<file path="config.mk">
export PLATFORM = asap7
export DESIGN_NAME = stream_demux
export DESIGN_NICKNAME = d
export VERILOG_FILES = /design/src/rtl/mux_pkg.sv /design/src/rtl/demux_out_slot.sv /design/src/rtl/stream_demux.sv
export SDC_FILE = /design/constraint.sdc
export NUM_CORES = 1
export LEC_CHECK = 0
export ABC_AREA = 1
export BUFFER_PORTS_ARGS = -buffer_cell BUFx2_ASAP7_75t_R
export CORE_UTILIZATION = 53
export CORNER = TC
export CTS_BUF_LIST = BUFx4_ASAP7_75t_R BUFx8_ASAP7_75t_R
export DETAILED_ROUTE_END_ITERATION = 16
export PLACE_DENSITY = 0.85
export SLEW_MARGIN = 20
export SYNTH_ARGS = -nofsm -noshare
export SYNTH_HDL_FRONTEND = slang
export SYNTH_SLANG_ARGS = --single-unit
export TNS_END_PERCENT = 100
</file>
<file path="constraint.sdc">
# times in ps, capacitances in fF
create_clock -name clk -period 290 [get_ports clk]
set_clock_uncertainty 20 [all_clocks]
set_input_delay 29 -clock clk [delete_from_list [all_inputs] [get_ports clk]]
set_output_delay 29 -clock clk [all_outputs]
set_load 3 [all_outputs]
</file>
<file path="src/rtl/mux_pkg.sv">
// ---------------------------------------------------------------------------
// mux_pkg
// Definitions shared by the 2:1 stream mux and the 1:2 stream demux.
//   DEFAULT_WIDTH : default data word width
//   SEL_OUT0      : select encoding routing a word to output 0
//   SEL_OUT1      : select encoding routing a word to output 1
// ---------------------------------------------------------------------------
package mux_pkg;

    localparam int   DEFAULT_WIDTH = 8;

    localparam logic SEL_OUT0 = 1'b0;
    localparam logic SEL_OUT1 = 1'b1;

endpackage : mux_pkg

</file>
<file path="src/rtl/demux_out_slot.sv">
// ---------------------------------------------------------------------------
// demux_out_slot
// One-entry registered output slot of the stream demux. The slot is loaded by
// the upstream accept logic and drained by the downstream valid/ready
// handshake. A load in the same cycle as a drain replaces the word, so the
// slot sustains one word per cycle.
// Ports:
//   clk        : rising-edge clock
//   rst_n      : synchronous active-low reset, empties the slot and clears data
//   load       : write load_data into the slot this cycle
//   load_data  : word to store
//   data       : registered slot word (downstream data)
//   valid      : registered slot-full flag (downstream valid)
//   ready      : downstream consumer ready
//   slot_ready : slot can take a word this cycle (empty, or draining now)
// ---------------------------------------------------------------------------
module demux_out_slot
    import mux_pkg::*;
#(
    parameter int WIDTH = DEFAULT_WIDTH
) (
    input  logic             clk,
    input  logic             rst_n,
    input  logic             load,
    input  logic [WIDTH-1:0] load_data,
    output logic [WIDTH-1:0] data,
    output logic             valid,
    input  logic             ready,
    output logic             slot_ready
);

    logic [WIDTH-1:0] data_r;
    logic             valid_r;

    // Slot register: load wins over drain so drain+fill keeps the slot full.
    always_ff @(posedge clk) begin
        if (!rst_n) begin
            valid_r <= 1'b0;
            data_r  <= {WIDTH{1'b0}};
        end else if (load) begin
            valid_r <= 1'b1;
            data_r  <= load_data;
        end else if (valid_r && ready) begin
            valid_r <= 1'b0;
            data_r  <= data_r;
        end else begin
            valid_r <= valid_r;
            data_r  <= data_r;
        end
    end

    assign data       = data_r;
    assign valid      = valid_r;
    assign slot_ready = !valid_r || ready;

endmodule : demux_out_slot

</file>
<file path="src/rtl/stream_demux.sv">
// ---------------------------------------------------------------------------
// stream_demux
// 1-to-2 registered valid/ready stream demultiplexer. Each input word is
// routed by its in_select to out0 (SEL_OUT0) or out1 (SEL_OUT1) through a
// one-word register slot per output. A stall on one output only blocks words
// selected for that output; in_ready depends on the addressed slot alone.
// Optional feature macro: DEMUX_COUNT_EN adds per-output handshake counters
// cnt0/cnt1 (width COUNT_W, wrapping). Without it the ports and the COUNT_W
// parameter are absent and the datapath is unchanged.
// Ports:
//   clk, rst_n            : clock, synchronous active-low reset
//   in_data/valid/select  : input word, valid, destination
//   in_ready              : input accepted when in_valid && in_ready
//   out0_data/valid/ready : output 0 stream
//   out1_data/valid/ready : output 1 stream
//   cnt0, cnt1            : handshake counters (DEMUX_COUNT_EN only)
// ---------------------------------------------------------------------------
module stream_demux
    import mux_pkg::*;
#(
    parameter int WIDTH = DEFAULT_WIDTH
`ifdef DEMUX_COUNT_EN
    ,
    parameter int COUNT_W = 16
`endif
) (
    input  logic               clk,
    input  logic               rst_n,
    input  logic [WIDTH-1:0]   in_data,
    input  logic               in_valid,
    input  logic               in_select,
    output logic               in_ready,
    output logic [WIDTH-1:0]   out0_data,
    output logic               out0_valid,
    input  logic               out0_ready,
    output logic [WIDTH-1:0]   out1_data,
    output logic               out1_valid,
    input  logic               out1_ready
`ifdef DEMUX_COUNT_EN
    ,
    output logic [COUNT_W-1:0] cnt0,
    output logic [COUNT_W-1:0] cnt1
`endif
);

    logic slot0_ready_s;
    logic slot1_ready_s;
    logic in_ready_s;
    logic accept_s;
    logic load0_s;
    logic load1_s;

    // Ready toward the producer follows the slot addressed by this word only.
    always_comb begin
        in_ready_s = 1'b0;
        case (in_select)
            SEL_OUT0: in_ready_s = slot0_ready_s;
            SEL_OUT1: in_ready_s = slot1_ready_s;
            default:  in_ready_s = 1'b0;
        endcase
    end

    assign in_ready = in_ready_s;
    assign accept_s = in_valid && in_ready_s;
    assign load0_s  = accept_s && (in_select == SEL_OUT0);
    assign load1_s  = accept_s && (in_select == SEL_OUT1);

    demux_out_slot #(.WIDTH(WIDTH)) u_slot0 (
        .clk        (clk),
        .rst_n      (rst_n),
        .load       (load0_s),
        .load_data  (in_data),
        .data       (out0_data),
        .valid      (out0_valid),
        .ready      (out0_ready),
        .slot_ready (slot0_ready_s)
    );

    demux_out_slot #(.WIDTH(WIDTH)) u_slot1 (
        .clk        (clk),
        .rst_n      (rst_n),
        .load       (load1_s),
        .load_data  (in_data),
        .data       (out1_data),
        .valid      (out1_valid),
        .ready      (out1_ready),
        .slot_ready (slot1_ready_s)
    );

`ifdef DEMUX_COUNT_EN
    logic [COUNT_W-1:0] cnt0_r;
    logic [COUNT_W-1:0] cnt1_r;

    // Output 0 handshake counter, wraps naturally at 2^COUNT_W.
    always_ff @(posedge clk) begin
        if (!rst_n) begin
            cnt0_r <= {COUNT_W{1'b0}};
        end else if (out0_valid && out0_ready) begin
            cnt0_r <= cnt0_r + {{(COUNT_W-1){1'b0}}, 1'b1};
        end else begin
            cnt0_r <= cnt0_r;
        end
    end

    // Output 1 handshake counter, wraps naturally at 2^COUNT_W.
    always_ff @(posedge clk) begin
        if (!rst_n) begin
            cnt1_r <= {COUNT_W{1'b0}};
        end else if (out1_valid && out1_ready) begin
            cnt1_r <= cnt1_r + {{(COUNT_W-1){1'b0}}, 1'b1};
        end else begin
            cnt1_r <= cnt1_r;
        end
    end

    assign cnt0 = cnt0_r;
    assign cnt1 = cnt1_r;
`endif

endmodule : stream_demux

</file>
# Yosys cells after proc, flatten, opt, wreduce, memory -nomap -nowiden
# Cells that the tools add are included.
[op_classes]
n_addsub = 0
n_mul = 0
div = 0
magnitude_cmp = 0
n_eq_ne = 0
n_shift = 0
muxes = 5
bitwise_logic = 1
reduce_logical = 11
[ops]
columns = ["cell", "n"]
rows = [
  ["1-bit logical AND", 5],
  ["1-bit two-way mux", 4],
  ["2-bit nonzero test", 2],
  ["1-bit zero test", 2],
  ["1-bit logical OR", 2],
  ["1-bit one-hot mux with 2 select lines", 1],
  ["1-bit NOT", 1],
]
[word_totals]
ff_bits = 18
latchBits = 0
mem_bits_rw = 0
romBits = 0
input_bits = 14
word_cells = 21
mem_count = 0

# Logic depth before layout (Yosys ltp)
[depth]
ltp_word = 6
mapped_depth = 5
mapped_depth_nobuf = 4

# By module
# A second synthesis with hierarchy kept.
[hier_totals]
cells_unflattened = 106
hier_area_um2 = 15.834
[modules_own_cells]
columns = ["mod", "instances", "cells_per_inst", "area_per_inst_um2", "seq_area_each_um2"]
rows = [
  ["demux_out_slot", 2, 49, 7.465, 2.624],
  ["stream_demux", 1, 8, 0.904, 0.000],
]

# Least setup slack after synthesis
# No wires, ideal clock.
[synth_path]
path_kind = "register -> register"
from = "register u_slot1.valid_r, in the netlist u_slot1.valid"
to = "register u_slot1.data_r[0], in the netlist u_slot1.data[0]"
setup_ps = 8.1
arrival_ps = 191.7
required_time_ps = 261.9
setup_slack_ps = 70.2
stages_incl_launch_ff = 5
period_less_slack_ps = 219.8
cell_sequence = "DFFHQNx1 > OAI21x1 > NOR2x2 > NAND2x1 > AOI21x1"
[synth_between]
elab_chain_cells = 5
[synth_lines]
columns = ["element", "line_no", "source"]
rows = [
  ["start: declaration", "demux_out_slot.sv:33", "logic valid_r;"],
  ["start signal: assignment", "demux_out_slot.sv:47", "valid_r <= valid_r;"],
  ["1-bit zero test", "demux_out_slot.sv:54", "assign slot_ready = !valid_r || ready;"],
  ["1-bit logical OR", "demux_out_slot.sv:54", ""],
  ["1-bit one-hot mux with 2 select lines", "stream_demux.sv:56", "case (in_select)"],
  ["1-bit logical AND", "stream_demux.sv:64", "assign accept_s = in_valid && in_ready_s;"],
  ["1-bit logical AND", "stream_demux.sv:66", "assign load1_s = accept_s && (in_select == SEL_OUT1);"],
  ["end signal: assignment", "demux_out_slot.sv:42", "data_r <= load_data;"],
  ["end signal: assignment", "demux_out_slot.sv:45", "data_r <= data_r;"],
  ["end signal: assignment", "demux_out_slot.sv:48", "data_r <= data_r;"],
  ["end: declaration", "demux_out_slot.sv:32", "logic [WIDTH-1:0] data_r;"],
]
# No other way between the ends.
# A chain may end at the register's enable or synchronous reset.

# Final worst setup path
[layout_path]
from = "register u_slot1.valid_r, in the netlist u_slot1.valid"
to = "output port in_ready"
[layout_between]
elab_chain_cells = 3
[layout_lines]
columns = ["element", "line_no", "source"]
rows = [
  ["1-bit zero test", "demux_out_slot.sv:54", ""],
  ["1-bit logical OR", "demux_out_slot.sv:54", ""],
  ["1-bit one-hot mux with 2 select lines", "stream_demux.sv:56", ""],
  ["end: declaration", "stream_demux.sv:32", "output logic in_ready,"],
]
# No other way between the ends.

==> summary.txt <==
Run status
  – Status: complete, no violations

Finish
  – Syn-to-layout area delta: 32.4%
  – Final net count: 162
  – Antenna Cells: 0
  – Non-Filler Instances: 182
  – Share of layout cells above drive strength 1: 35.6%

Clock network
  – Clock Tree Buf Depth: 2
  – TritonCTS clock tree: built
  – Post-CTS Setup Inserts: 0
  – Num CTS Buffers: 3
  – # H-tree levels: 1
  – CTS root buf: BUFx4
  – CTS Sinks: 18
  – Clock transition at path regs: 20 ps
  – Skew-Pair Late Insertion Delay: 51 ps

Synth
  – Avg Cell Area, Syn: 0.131 sq um
  – Synth Cell Area: 13.3 sq um
  – Post-synth top area share: 39.4%
  – Post-synth top area cell: DFFHQNx1
  – Warnings from Yosys: 1
  – Post-synthesis sequential area ratio: 39.4%
  – Unique masters post-synth: 15
  – Mapped Nets: 116
  – Top post-synthesis cells by area: DFFHQNx1, OAI21x1, AOI21x1, NAND3x1, INVx1
  – Post-synthesis register bit count: 18
  – Mapped Cells: 102

Floorplanning
  – Starting Density: 55.2%
  – Die span in y: 7.01 um
  – # IOs: 33
  – Die width: 7.01 um
  – Die area: 49.2 sq um
  – Row count: 18
  – Core box area: 24.1 sq um

STA
  – Setup TNS: 0 ps
  – Setup Viol. Count Final: 0
  – Final Hold Viols: 0
  – RSZ-0062 raised after global routing: false
  – Final min period: 269 ps
  – Slew Limit Fails: 0
  – Period Utilization, post-route: 92.8%
  – Fmax: 3.72 GHz
  – Relative slew slack: 39.5%
  – Slew at the pin closest to its max-slew limit: 193 ps

Setup path
  – Crit path largest cell delay: 65 ps
  – Critical path's slowest cell: DFFHQNx1
  – Worst Setup Path Type: register to output pin
  – Worst r2r path cells: 4
  – Top delay family on crit path: flip-flops
  – Startpoint types: register
  – FF-to-FF Start: u_slot0.valid
  – WP data arrival: 220 ps
  – WP data required: 241 ps
  – CP Max Fanout: 9
  – Critical path buffer and inverter count: 2
  – Crit path cell chain: OAI21x1 -> BUFx3 -> NAND2x1 -> BUFx2
  – Critical Path End Type: output pin
  – Worst R2R Setup Slack: 74 ps
  – RR Endpoint: u_slot0.data[4]

Global routing
  – First-pass GRT wire length: 447 um
  – Grt total ovfl: 0
  – Gr usage total: 7.01%
  – Vias in the first global route: 1100
  – Largest net degree at the start of global routing: 17

Detailed routing
  – First DRT Iteration DRCs: 16
  – Vias post-DR: 1011
  – Residual DRC: 0
  – DR pass1 iterations: 2
  – Vias per cell: 5.55
  – Number of nets with antenna violations after routing: 0
  – DR WL M3: 134 um
  – Top routing layer in use: M5
  – M2 WL: 82 um
  – WL final: 256 um
  – M4 Wirelength: 21 um
  – Avg WL per Cell: 1.41 um

Min path
  – Hold_sp: in_data[0]
  – Hold Crit Class: input pin to register
  – Hold path depth: 4
  – WHS Endpoint: u_slot1.data[0]

Placed design
  – Placed Cells: 168
  – Number of I/O port buffers: 32
  – Placer Congestion: 0.504
  – DP Wirelength: 195 um

Power
  – Leakage: 0.0142 uW
  – PwrDens: 8880 nW/um^2
  – Worst VDD drop: 4610 uV

Job
  – Max cap viols: 0
-- worst min-delay path: stages --
cell and delay (ps):
BUFx2 15, BUFx2 20, NAND2x1 13, AOI21x1 10
-- metal layers --
metal / vias up / global-route usage (%)
M6: 0 / 0
M2: 522 / 12.8
M7: - / 0
M4: 21 / 2.61
M1: 413 / -
M5: 0 / 3.79
M3: 55 / 15.1
-- registers in the layout, indices dropped and copies added (netlist names) --
signal / count
u_slot1.data: 8
u_slot0.data: 8
u_slot0.valid: 1
u_slot1.valid: 1
-- cells by family (layout without fill, tap and decap cells) --
group                  after synthesis  count (layout)  synth area share [%]
AO/OA/AOI/OAI                       37              37                  32.1
AND/OR/NAND/NOR                     21              21                  18.6
flip-flops                          18              18                  39.4
buffers and inverters               26              70                  9.96
-- per-stage QoR --
step | area [sq um] | hold slack [ps] | power [uW] | util, % | setup WS [ps]
6_report | 17.6 | 1.64 | 157 | 73.1 | 21.0
5_1_grt | 17.6 | 2.21 | 161 | 73.1 | 10.6
4_1_cts | 17.6 | 1.81 | 157 | 73.1 | 19.9
3_5_place_dp | 16.5 | 33.2 | 117 | 68.5 | 77.1
3_3_place_gp | 16.5 | 33.2 | 116 | 68.5 | 80.1
2_1_floorplan | 13.3 | 12.1 | 106 | - | 70.2
-- worst max path at each step --
stage	from	endpoint	slack, ps	depth (start not counted)
floorplan	u_slot1.valid	u_slot1.data[0]	70	4
global placement	u_slot1.valid	in_ready	80	4
detailed placement	u_slot1.valid	in_ready	77	4
CTS	u_slot1.valid	in_ready	20	4
global route	u_slot1.valid	in_ready	11	4
finish	u_slot1.valid	in_ready	21	4
-- area by class of cell --
class                           count  area (sq um)
Clock buffer                        3         0.306
Fill cell                         136          6.50
Sequential cell                    18          5.25
Inverter                           22         0.977
Multi-Input combinational cell     58          6.75
Tap cell                           36          1.05
Timing Repair Buffer               45          3.31
-- where the power goes --
| group | internal (uW) | switching (uW) |
|---|---|---|
| Combinational | 13.3 | 23.7 |
| Sequential | 77.7 | 1.35 |
| Clock | 18.9 | 21.7 |
| Total | 110 | 46.8 |
-- what timing repair did --
action | CTS | global route
gates resized for setup | 0 | 0
hold buffers | 11 | 0
endpoints found under the hold margin | 18 | 0
-- cell usage in the layout, fill, tap and decap left out --
cell type   n
AO21x1      1
BUFx2      43
NOR2x1      2
NAND2x1     9
OA21x2      1
OAI21x1    18
AND2x2      1
DFFHQNx1   18
NAND3x1     8
BUFx3       2
NOR2x2      1
AOI21x1    17
INVx1      21
BUFx4       3
INVx2       1
-- cells in the mapped netlist --
cell type,n
NAND3x1,8
BUFx4f,1
AOI21x1,17
INVx2,1
NOR2x1,2
AO21x1,1
INVx1,21
BUFx3,1
NAND2x1,9
OAI21x1,18
DFFHQNx1,18
AND2x2,1
BUFx2,2
NOR2x2,1
OA21x2,1
Power figures use the tool's default switching activity.
